File: src/rtl/read_control_pkg.sv
// read_control_pkg
//   Shared constants, types and helpers for the image-pool read path.
//   Client ids, pool geometry, derived bus widths, the return-tag
//   layout and two small combinational helpers.
package read_control_pkg;

  // Pool geometry
  localparam int IMG_GRP_NUM     = 3;
  localparam int ROW_PARA        = 4;
  localparam int CHL_PARA        = 8;
  localparam int BANK_ADDR_WIDTH = 12;
  localparam int BANK_UNIT_WIDTH = 8;
  localparam int RAM_LATENCY     = 2;

  // Read clients
  localparam int RD_CLI_CONV = 0;
  localparam int RD_CLI_MISC = 1;
  localparam int RD_CLI_SAVE = 2;
  localparam int RD_CLI_NUM  = 3;
  localparam int RD_CLI_ID_W = 2;

  // Derived widths
  localparam int IMG_BANK_WIDTH = BANK_UNIT_WIDTH * CHL_PARA;
  localparam int IMG_DATA_WIDTH = ROW_PARA * IMG_BANK_WIDTH;
  localparam int IMG_ADDR_WIDTH = ROW_PARA * BANK_ADDR_WIDTH;

  // One tag stage per cycle between the issue register and the cycle
  // in which the pool data for that issue is present on read_data_i.
  localparam int TAG_DEPTH = RAM_LATENCY + 1;

  typedef logic [RD_CLI_ID_W-1:0] cli_id_t;
  typedef logic [IMG_GRP_NUM-1:0] grp_sel_t;

  typedef struct packed {
    logic                valid;
    cli_id_t             cli;
    logic [ROW_PARA-1:0] bank_en;
  } rd_tag_t;

  // Round-robin successor: conv -> misc -> save -> conv
  function automatic cli_id_t next_cli(input cli_id_t id);
    return (id == cli_id_t'(RD_CLI_NUM - 1)) ? '0 : id + cli_id_t'(1);
  endfunction

  // Exactly one group bit set; zero or several bits means no request
  function automatic logic is_onehot(input grp_sel_t v);
    return (v != '0) && ((v & (v - grp_sel_t'(1))) == '0);
  endfunction

endpackage

File: src/rtl/read_control_arbiter.sv
// read_arbiter
//   Per-group read engine: round-robin grant over the three clients,
//   issue registers towards the pool and the return-tag shift register.
// Ports
//   clk, rst_n     clock, asynchronous active-low reset
//   i_req          per-client request targeting this group (already one-hot filtered)
//   i_bank_en      per-client bank enables
//   i_addr         per-client per-bank addresses
//   i_read_data    this group's pool data
//   o_grant        per-client grant this cycle (combinational)
//   o_bank_en      registered bank enables to the pool
//   o_addr         registered addresses to the pool (hold when idle)
//   o_ret_valid    per-client return strobe, aligned with i_read_data
//   o_ret_data     i_read_data with disabled banks zeroed
module read_arbiter
  import read_control_pkg::*;
(
  input  logic                                     clk,
  input  logic                                     rst_n,
  input  logic [RD_CLI_NUM-1:0]                    i_req,
  input  logic [RD_CLI_NUM-1:0][ROW_PARA-1:0]      i_bank_en,
  input  logic [RD_CLI_NUM-1:0][IMG_ADDR_WIDTH-1:0] i_addr,
  input  logic [IMG_DATA_WIDTH-1:0]                i_read_data,
  output logic [RD_CLI_NUM-1:0]                    o_grant,
  output logic [ROW_PARA-1:0]                      o_bank_en,
  output logic [IMG_ADDR_WIDTH-1:0]                o_addr,
  output logic [RD_CLI_NUM-1:0]                    o_ret_valid,
  output logic [IMG_DATA_WIDTH-1:0]                o_ret_data
);

  cli_id_t                   r_ptr;
  logic [ROW_PARA-1:0]       r_bank_en;
  logic [IMG_ADDR_WIDTH-1:0] r_addr;
  rd_tag_t                   r_tag [TAG_DEPTH];

  logic [RD_CLI_NUM-1:0]     w_grant;
  cli_id_t                   w_win;
  cli_id_t                   w_idx;
  logic                      w_found;
  rd_tag_t                   w_ret_tag;

  // Search starts at the pointer; first requester found wins.
  always_comb begin
    w_grant = '0;
    w_win   = r_ptr;
    w_found = 1'b0;
    w_idx   = r_ptr;
    for (int k = 0; k < RD_CLI_NUM; k++) begin
      if (!w_found && i_req[w_idx]) begin
        w_grant[w_idx] = 1'b1;
        w_win          = w_idx;
        w_found        = 1'b1;
      end
      w_idx = next_cli(w_idx);
    end
  end

  assign o_grant   = w_grant;
  assign o_bank_en = r_bank_en;
  assign o_addr    = r_addr;

  always_ff @(posedge clk or negedge rst_n) begin
    if (!rst_n) begin
      r_ptr     <= cli_id_t'(RD_CLI_CONV);
      r_bank_en <= '0;
      r_addr    <= '0;
      for (int i = 0; i < TAG_DEPTH; i++) r_tag[i] <= '0;
    end else begin
      if (w_found) begin
        r_ptr     <= next_cli(w_win);
        r_bank_en <= i_bank_en[w_win];
        r_addr    <= i_addr[w_win];
      end else begin
        // Idle: no banks enabled, address left where it was
        r_bank_en <= '0;
      end
      r_tag[0].valid   <= w_found;
      r_tag[0].cli     <= w_win;
      r_tag[0].bank_en <= w_found ? i_bank_en[w_win] : '0;
      for (int i = 1; i < TAG_DEPTH; i++) r_tag[i] <= r_tag[i-1];
    end
  end

  // Last tag stage lines up with the pool data of the same read
  always_comb begin
    w_ret_tag   = r_tag[TAG_DEPTH-1];
    o_ret_valid = '0;
    o_ret_data  = '0;
    for (int c = 0; c < RD_CLI_NUM; c++)
      o_ret_valid[c] = w_ret_tag.valid && (w_ret_tag.cli == cli_id_t'(c));
    for (int b = 0; b < ROW_PARA; b++)
      if (w_ret_tag.bank_en[b])
        o_ret_data[b*IMG_BANK_WIDTH +: IMG_BANK_WIDTH] = i_read_data[b*IMG_BANK_WIDTH +: IMG_BANK_WIDTH];
  end

endmodule

File: src/rtl/read_control.sv
// read_control
//   Read-side front end of the image memory pool. Arbitrates conv, misc
//   and save read requests per image group, drives bank enables and
//   addresses to the pool and routes returned data to the requester
//   RAM_LATENCY+2 cycles after acceptance.
// Ports
//   clk, rst_n                 clock, asynchronous active-low reset
//   {c}_read_group_id_i        one-hot target group, zero = idle
//   {c}_read_bank_en_i         banks to read
//   {c}_read_addr_i            per-bank addresses
//   {c}_read_ready_o           request accepted this cycle
//   {c}_read_valid_o           one-cycle return strobe
//   {c}_read_data_o            returned data, disabled banks zero
//   read_bank_en_o/read_addr_o to the pool, group g at slice g
//   read_data_i                from the pool, group g at slice g
//
// Handshake: a request is a one-hot group_id held stable together with
// bank_en/addr until ready_o is high; the cycle where both are high is
// the accept. ready_o is combinational from the requests and never
// depends on valid_o. Returns carry no back-pressure: valid_o is a
// single-cycle strobe the client must consume.
module read_control
  import read_control_pkg::*;
(
  input  logic                                  clk,
  input  logic                                  rst_n,
  input  logic [IMG_GRP_NUM-1:0]                conv_read_group_id_i,
  input  logic [ROW_PARA-1:0]                   conv_read_bank_en_i,
  input  logic [IMG_ADDR_WIDTH-1:0]             conv_read_addr_i,
  output logic                                  conv_read_ready_o,
  output logic                                  conv_read_valid_o,
  output logic [IMG_DATA_WIDTH-1:0]             conv_read_data_o,
  input  logic [IMG_GRP_NUM-1:0]                misc_read_group_id_i,
  input  logic [ROW_PARA-1:0]                   misc_read_bank_en_i,
  input  logic [IMG_ADDR_WIDTH-1:0]             misc_read_addr_i,
  output logic                                  misc_read_ready_o,
  output logic                                  misc_read_valid_o,
  output logic [IMG_DATA_WIDTH-1:0]             misc_read_data_o,
  input  logic [IMG_GRP_NUM-1:0]                save_read_group_id_i,
  input  logic [ROW_PARA-1:0]                   save_read_bank_en_i,
  input  logic [IMG_ADDR_WIDTH-1:0]             save_read_addr_i,
  output logic                                  save_read_ready_o,
  output logic                                  save_read_valid_o,
  output logic [IMG_DATA_WIDTH-1:0]             save_read_data_o,
  output logic [IMG_GRP_NUM*ROW_PARA-1:0]       read_bank_en_o,
  output logic [IMG_GRP_NUM*IMG_ADDR_WIDTH-1:0] read_addr_o,
  input  logic [IMG_GRP_NUM*IMG_DATA_WIDTH-1:0] read_data_i
);

  logic [RD_CLI_NUM-1:0][IMG_GRP_NUM-1:0]    w_gid;
  logic [RD_CLI_NUM-1:0][ROW_PARA-1:0]       w_bank_en;
  logic [RD_CLI_NUM-1:0][IMG_ADDR_WIDTH-1:0] w_addr;
  logic [IMG_GRP_NUM-1:0][RD_CLI_NUM-1:0]    w_grp_req;
  logic [IMG_GRP_NUM-1:0][RD_CLI_NUM-1:0]    w_grant;
  logic [IMG_GRP_NUM-1:0][RD_CLI_NUM-1:0]    w_ret_valid;
  logic [IMG_GRP_NUM-1:0][IMG_DATA_WIDTH-1:0] w_ret_data;
  logic [RD_CLI_NUM-1:0]                     w_ready;
  logic [RD_CLI_NUM-1:0]                     w_valid_nxt;
  logic [RD_CLI_NUM-1:0][IMG_DATA_WIDTH-1:0] w_data_nxt;

  logic [RD_CLI_NUM-1:0]                     r_valid;
  logic [RD_CLI_NUM-1:0][IMG_DATA_WIDTH-1:0] r_data;

  assign w_gid[RD_CLI_CONV]     = conv_read_group_id_i;
  assign w_gid[RD_CLI_MISC]     = misc_read_group_id_i;
  assign w_gid[RD_CLI_SAVE]     = save_read_group_id_i;
  assign w_bank_en[RD_CLI_CONV] = conv_read_bank_en_i;
  assign w_bank_en[RD_CLI_MISC] = misc_read_bank_en_i;
  assign w_bank_en[RD_CLI_SAVE] = save_read_bank_en_i;
  assign w_addr[RD_CLI_CONV]    = conv_read_addr_i;
  assign w_addr[RD_CLI_MISC]    = misc_read_addr_i;
  assign w_addr[RD_CLI_SAVE]    = save_read_addr_i;

  // Multi-hot group ids are dropped here so no group ever sees them
  always_comb begin
    w_grp_req = '0;
    for (int c = 0; c < RD_CLI_NUM; c++)
      for (int g = 0; g < IMG_GRP_NUM; g++)
        w_grp_req[g][c] = w_gid[c][g] & is_onehot(w_gid[c]);
  end

  for (genvar g = 0; g < IMG_GRP_NUM; g++) begin : g_grp
    read_arbiter u_arb (
      .clk         (clk),
      .rst_n       (rst_n),
      .i_req       (w_grp_req[g]),
      .i_bank_en   (w_bank_en),
      .i_addr      (w_addr),
      .i_read_data (read_data_i[g*IMG_DATA_WIDTH +: IMG_DATA_WIDTH]),
      .o_grant     (w_grant[g]),
      .o_bank_en   (read_bank_en_o[g*ROW_PARA +: ROW_PARA]),
      .o_addr      (read_addr_o[g*IMG_ADDR_WIDTH +: IMG_ADDR_WIDTH]),
      .o_ret_valid (w_ret_valid[g]),
      .o_ret_data  (w_ret_data[g])
    );
  end

  // A client is accepted by at most one group per cycle, so its return
  // strobes are one-hot across groups and a plain OR merges them.
  always_comb begin
    w_ready     = '0;
    w_valid_nxt = '0;
    w_data_nxt  = '0;
    for (int g = 0; g < IMG_GRP_NUM; g++)
      for (int c = 0; c < RD_CLI_NUM; c++) begin
        w_ready[c] = w_ready[c] | w_grant[g][c];
        if (w_ret_valid[g][c]) begin
          w_valid_nxt[c] = 1'b1;
          w_data_nxt[c]  = w_data_nxt[c] | w_ret_data[g];
        end
      end
    // Nothing is accepted while reset is asserted
    w_ready = w_ready & {RD_CLI_NUM{rst_n}};
  end

  always_ff @(posedge clk or negedge rst_n) begin
    if (!rst_n) begin
      r_valid <= '0;
      r_data  <= '0;
    end else begin
      r_valid <= w_valid_nxt;
      for (int c = 0; c < RD_CLI_NUM; c++)
        if (w_valid_nxt[c]) r_data[c] <= w_data_nxt[c];
    end
  end

  assign conv_read_ready_o = w_ready[RD_CLI_CONV];
  assign misc_read_ready_o = w_ready[RD_CLI_MISC];
  assign save_read_ready_o = w_ready[RD_CLI_SAVE];
  assign conv_read_valid_o = r_valid[RD_CLI_CONV];
  assign misc_read_valid_o = r_valid[RD_CLI_MISC];
  assign save_read_valid_o = r_valid[RD_CLI_SAVE];
  assign conv_read_data_o  = r_data[RD_CLI_CONV];
  assign misc_read_data_o  = r_data[RD_CLI_MISC];
  assign save_read_data_o  = r_data[RD_CLI_SAVE];

endmodule

File: config.mk
export PLATFORM = asap7
export DESIGN_NAME = read_control
export DESIGN_NICKNAME = d
export VERILOG_FILES = /design/src/rtl/read_control_pkg.sv /design/src/rtl/read_control_arbiter.sv /design/src/rtl/read_control.sv
export SDC_FILE = /design/constraint.sdc
export NUM_CORES = 2
export LEC_CHECK = 0
export ABC_AREA = 1
export BUFFER_PORTS_ARGS = -buffer_cell BUFx4_ASAP7_75t_R
export CAP_MARGIN = 20
export CORE_AREA = 1 1 62.9 63.1
export CORNER = BC
export CTS_CLUSTER_SIZE = 8
export DETAILED_ROUTE_END_ITERATION = 10
export DIE_AREA = 0 0 63.9 64.1
export HOLD_SLACK_MARGIN = 12.0
export REMOVE_ABC_BUFFERS = 1
export SLEW_MARGIN = 20
export SYNTH_ARGS = -nofsm -noshare
export SYNTH_HDL_FRONTEND = slang
export SYNTH_SLANG_ARGS = --single-unit
File: constraint.sdc
# times in ps, capacitances in fF
create_clock -name clk -period 1030 [get_ports clk]
set_clock_uncertainty 5 [all_clocks]
set_input_delay 206 -clock clk [delete_from_list [all_inputs] [get_ports clk]]
set_output_delay 206 -clock clk [all_outputs]
set_load 5 [all_outputs]
-- Word level (Yosys, flattened, before mapping)
Cells that the tools add are included.
Widths: inputs -> output; s select.
- bits in registers: 984
- output and inout port bits: 930
- equal/unequal tests: 15
- multiplexer cells: 114
- bitwise logic cells: 31
- $lt $le $gt $ge: 21
- add/subtract/negate cells: 12
- reductions and logical operators: 42
- operator list (kind ; number):
    $mux 256 ; 9
    $or 256x256->256 ; 6
    $mux 64 ; 12
    $bmux 48 s2 ; 3
    $mux 48 ; 3
    $lt 2x3->1 const B ; 12
    $mux 1 ; 36
    $mux 2 ; 15
    $logic_and 1x1->1 ; 27
    $mux 3 ; 9
    $bmux 4 s2 ; 3
    $eq 2x2->1 const B ; 12
    $mux 4 ; 6
    $add 2x1->2 const B ; 9
    $bmux 1 s2 ; 9
    $demux 1 s2 ; 9
    $ge 2x1->1 const B ; 9
    $or 3x3->3 ; 6
    $and 3x3->3 ; 4
    $and 1x1->1 ; 9
    $logic_not 3->1 ; 3
    $reduce_bool 3->1 ; 3
    $sub 3x1->3 const B ; 3
    $eq 2x1->1 const B ; 3
    other kinds (3) ; 15

-- Longest topological paths before layout
- depth in word-level cells: 17
- depth in mapped cells: 15
- gate-level depth less buffers: 12

-- Modules after synthesis
A second synthesis with hierarchy kept.
- cell total of the unflattened synthesis: 10706
- area total of the unflattened synthesis: 1220.142 um2
- modules (own cells, without submodules) (module ; times used ; area each (um2) ; cells an instance):
    read_control ; 1 ; 897.137 ; 7378
    read_arbiter (g_grp[1].u_arb ...) ; 2 ; 107.688 ; 1112
    read_arbiter (g_grp[0].u_arb) ; 1 ; 107.630 ; 1104

-- Least setup slack after synthesis
No wires, ideal clock.
- kind: in2out
- from: input port conv_read_group_id_i[1]
- to: output port misc_read_ready_o
- arrival: 442.2 ps
- stages: 13
- data required time: 819.0 ps
- setup slack: 376.8 ps
- path through: BUFx3 > INVx1 > NOR3x1 > NAND2x1 > NAND2x1 > NOR2x1 > NAND2x1 > NOR2x1 > NAND2x1 > BUFx3 > BUFx3 > AND3x1 > AOI21x1
- cells in the longest elaborated chain, start to end: 17
- elaborated cells between the ends (all ways): 62
- RTL lines (element ; RTL line ; text):
    start: declaration ; read_control.sv:27 ; input logic [IMG_GRP_NUM-1:0] conv_read_group_id_i,
    $sub 3x1->3 ; read_control_pkg.sv:47 ; return (v != '0) && ((v & (v - grp_sel_t'(1))) == '0);
    $and 3x3->3 ; read_control_pkg.sv:47 ;
    $logic_not 3->1 ; read_control_pkg.sv:47 ;
    $logic_and 1x1->1 ; read_control_pkg.sv:47 ;
    $and 1x1->1 ; read_control.sv:79 ; w_grp_req[g][c] = w_gid[c][g] & is_onehot(w_gid[c]);
    $bmux 1 s2 ; read_control_arbiter.sv:49 ; if (!w_found && i_req[w_idx]) begin
    $mux 1 (implied by the code) ; read_control_arbiter.sv:49 ;
    $mux 1 ; read_control_arbiter.sv:49 ;
    $logic_not 1->1 ; read_control_arbiter.sv:49 ;
    $logic_and 1x1->1 ; read_control_arbiter.sv:49 ;
    $mux 1 ; read_control_arbiter.sv:49 ;
    $logic_not 1->1 ; read_control_arbiter.sv:49 ;
    $logic_and 1x1->1 ; read_control_arbiter.sv:49 ;
    $mux 3 ; read_control_arbiter.sv:49 ;
    $or 1x1->1 ; read_control.sv:106 ; w_ready[c] = w_ready[c] | w_grant[g][c];
    $or 1x1->1 (*) ; read_control.sv:106 ;
    $and 3x3->3 (*) ; read_control.sv:113 ; w_ready = w_ready & {RD_CLI_NUM{rst_n}};
    end: declaration ; read_control.sv:36 ; output logic misc_read_ready_o,
Mark *: on every way between the ends. The rest lies on a longest branch, timed or not. The select of a mux whose other input is x is not followed.

-- Worst setup path after layout
Ends and elaborated chain as after synthesis.

==> flow_summary.ini <==
[yosys]
yosys_warnings = 1
syn_inst = 7561
netlist_area_um2 = 936
synthTopCellsByArea = DFFASRHQNx1 40%, AND3x1 17%, NOR2x1 9.0%, OR4x1 6.6%, INVx1 5.2%
yosys.area.top_type = DFFASRHQNx1
post_synth_num_cell_types = 35
yosysSeqAreaShare_pct = 39.9
synth_top_area_share_pct = 39.9
async_reset_ff_share_pct = 100
synth_flop_cell = DFFASRHQNx1
synth-seq-cells = 984
syn_avg_cell_area_um2 = 0.124

[route]
drtPass1Iterations = 6
post_drt_wl_per_cell_um = 4.72
detail-route-antenna-nets = 0
dr_wl_m4_um = 9000
wl_m2_um = 15200
drc = 0
routed_wl_um = 50500
vias_per_cell = 8.54
vias = 91400
drtIter0Drc = 2261
routed-wl-m3_um = 21400

[power]
clkPwrFrac_pct = 22.0
p_int_w = 0.00631
p_leak_nw = 723
pwr-share-comb_pct = 56.7
switchingPower_w = 0.00550
swShare_pct = 46.6
ir_worst_vdd_v = 0.00405
power_density_nw_per_um2 = 9660
p_seq_share_pct = 21.3

[place]
dp_slack_ps = 306
numPortBuffers = 1864
placed_area_um2 = 1150
dp_hpwl_um = 38100
gp_congestion = 0.665

[finish]
stdcell_area_um2 = 1220
nets = 10900
area_growth_pct = 30.7
diodes = 0
drive_gt1_share_pct = 25.2

[clocking]
root_buffer = BUFx16f
h-tree-depth = 4
cts.sinks = 984
postCtsSetupBuffers = 0
cts.path.max_buffers = 4
cts_tree = built
clkTransAtPathRegs_ps = 11
cts-resized-gates = 0
postCtsHoldBufs = 0
clk_latency_ps = 99
cts_made_buffers = 144

[sta]
finalCritPeriodShare_pct = 70.3
setup_slack_ps = 306
fmax_mhz = 1380
slew_headroom_pct = 6.69
rsz0062_at_grt = no
post-route-min-period_ps = 724
timing.final.hold_violations = 0
setup_violations = 0
final_max_slew_viol_count = 0
tightest_slew_ps = 299

[job]
drv_cap = 0

[setup_path]
crit_arrival_ps = 513
critical_path.max_fanout = 20
end_kind = primary output
endpoint = misc_read_ready_o
required_ps = 819
r2r-end = conv_read_data_o[90]
worstSetupStartpointType = input pin
crit_type = input pin to primary output
rr_startpoint = g_grp[0].u_arb.r_tag[5]
critical_path.startpoint = conv_read_group_id_i[1]
r2r_slack_ps = 426
r2r.worst_path.cells = 8

[grt]
grt_pass1_wl_um = 65000
grtUsageTotal_pct = 14.0
grt_pass1_vias = 74500
grt_start_max_net_pins = 127
grt_overflow = 0

[floorplan]
ios = 1865
dieArea_um2 = 4100
fp.dieH_um = 64.1
fp-row-count = 229
die_x_um = 63.9
initial_utilization_pct = 24.5
core_area_um2 = 3820

[run_status]
outcome = finished clean

[hold_path]
holdPathStages = 1
hp-class = register to register
[layout by cell type, fill, tap and decap left out, drive strengths merged]
cell type,netlist,layout
AND2,311,311
AND3,1822,1822
AND4,3,3
AND5,1,1
AO21,115,115
AO221,165,165
AO32,55,55
AOI21,299,299
AOI211,2,2
AOI22,1,1
BUF,683,2143
CKINVDC,0,5
DFFASRHQN,984,984
INV,1120,1122
NAND2,105,105
NAND3,72,72
NOR2,972,972
NOR3,64,64
OA21,3,3
OA211,2,2
OA221,1,1
OAI21,170,170
OR3,3,3
OR4,603,603
OR5,4,4
TIEHI,1,984
[worst min path at each step]
stage / startpoint / end / slack [ps]
detailed placement: g_grp[1].u_arb.r_tag[18] / g_grp[1].u_arb.r_tag[11] / 26
floorplan: g_grp[0].u_arb.r_tag[7] / g_grp[0].u_arb.r_tag[0] / 26
CTS: g_grp[1].u_arb.r_tag[12] / g_grp[1].u_arb.r_tag[5] / 17
finish: g_grp[2].u_arb.r_tag[10] / g_grp[2].u_arb.r_tag[3] / 19
global placement: g_grp[0].u_arb.r_tag[9] / g_grp[0].u_arb.r_tag[2] / 26
global route: g_grp[2].u_arb.r_tag[10] / g_grp[2].u_arb.r_tag[3] / 20
[kinds of logic (layout without fill, tap and decap cells)]
kind of cell / after synthesis / count (layout) / synth area share (%)
compound gates: 813 / 813 / 10.3
flops: 984 / 984 / 39.9
simple gates: 3960 / 3960 / 39.2
buf+inv: 1803 / 3270 / 10.7
other cells: 1 / 984 / 0.00468
[power by group through the flow]
stage               clock, W  sequential, W  combinational, W
floorplan                  0        0.00280           0.00525
global placement           0        0.00252           0.00655
detailed placement         0        0.00252           0.00659
CTS                  0.00260        0.00251           0.00660
global route         0.00266        0.00254           0.00686
finish               0.00260        0.00251           0.00670
[cell type report]
class | count | area, um2
Fill cell | 18000 | 2600
Sequential cell | 984 | 373
Timing Repair Buffer | 1995 | 208
Clock inverter | 7 | 2.30
Clock buffer | 148 | 62.8
Tap cell | 689 | 20.1
Tie cell | 984 | 43.0
Inverter | 1120 | 49.6
Multi-Input combinational cell | 4773 | 464
[layer usage]
| layer | global-route usage, % | part of all wire [%] | up-vias |
|---|---|---|---|
| M1 | - | - | 29200 |
| M2 | 27.8 | 30 | 50300 |
| M3 | 25.1 | 42 | 10000 |
| M4 | 9.01 | 18 | 1741 |
| M5 | 7.47 | 9.2 | 82 |
| M6 | 0.493 | 0.41 | 32 |
| M7 | 0.206 | 0.19 | - |
[state kept, by name (all words and copies together), names as in the netlist]
register               cells
conv_read_data_o         256
g_grp.u_arb.o_addr       144
g_grp.u_arb.o_bank_en     12
g_grp.u_arb.r_ptr          6
g_grp.u_arb.r_tag         51
misc_read_data_o         256
r_valid                    3
save_read_data_o         256
[metrics by stage]
step	total power [W]	utilization [%]	cells	hold WS [ps]	setup TNS (ps)
2_1_floorplan	0.00805	-	7861	25.8	-267427
3_3_place_gp	0.00907	30.1	10500	25.8	0
3_5_place_dp	0.00911	30.2	10500	26.1	0
4_1_cts	0.0117	31.9	10700	17.0	0
5_1_grt	0.0121	32.0	10700	20.3	0
6_report	0.0118	32.0	10700	19.2	0
[synthesized netlist by cell type, types with 4 or more instances]
master	n
OR4x1	603
NAND2x1	99
AND2x2	311
BUFx4	4
INVx2	5
AND3x1	1822
BUFx2	642
NAND2x2	6
AOI21x1	299
BUFx3	34
AO21x1	115
DFFASRHQNx1	984
NAND3x1	72
NOR2x2	6
AO221x1	165
NOR3x1	62
OAI21x1	170
NOR2x1	966
OR5x1	4
AO32x1	55
INVx1	1111
[worst max-delay path, stage by stage]
cell and delay [ps]:
BUFx4 19, INVx1 13, NOR3x1 21, NAND2x1 16, NAND2x1 13, NOR2x1 16, NAND2x1 24, NOR2x1 22
NAND2x1 91, AND3x1 31, AOI21x1 10, BUFx4 24
(Power assumes the default switching activity.)
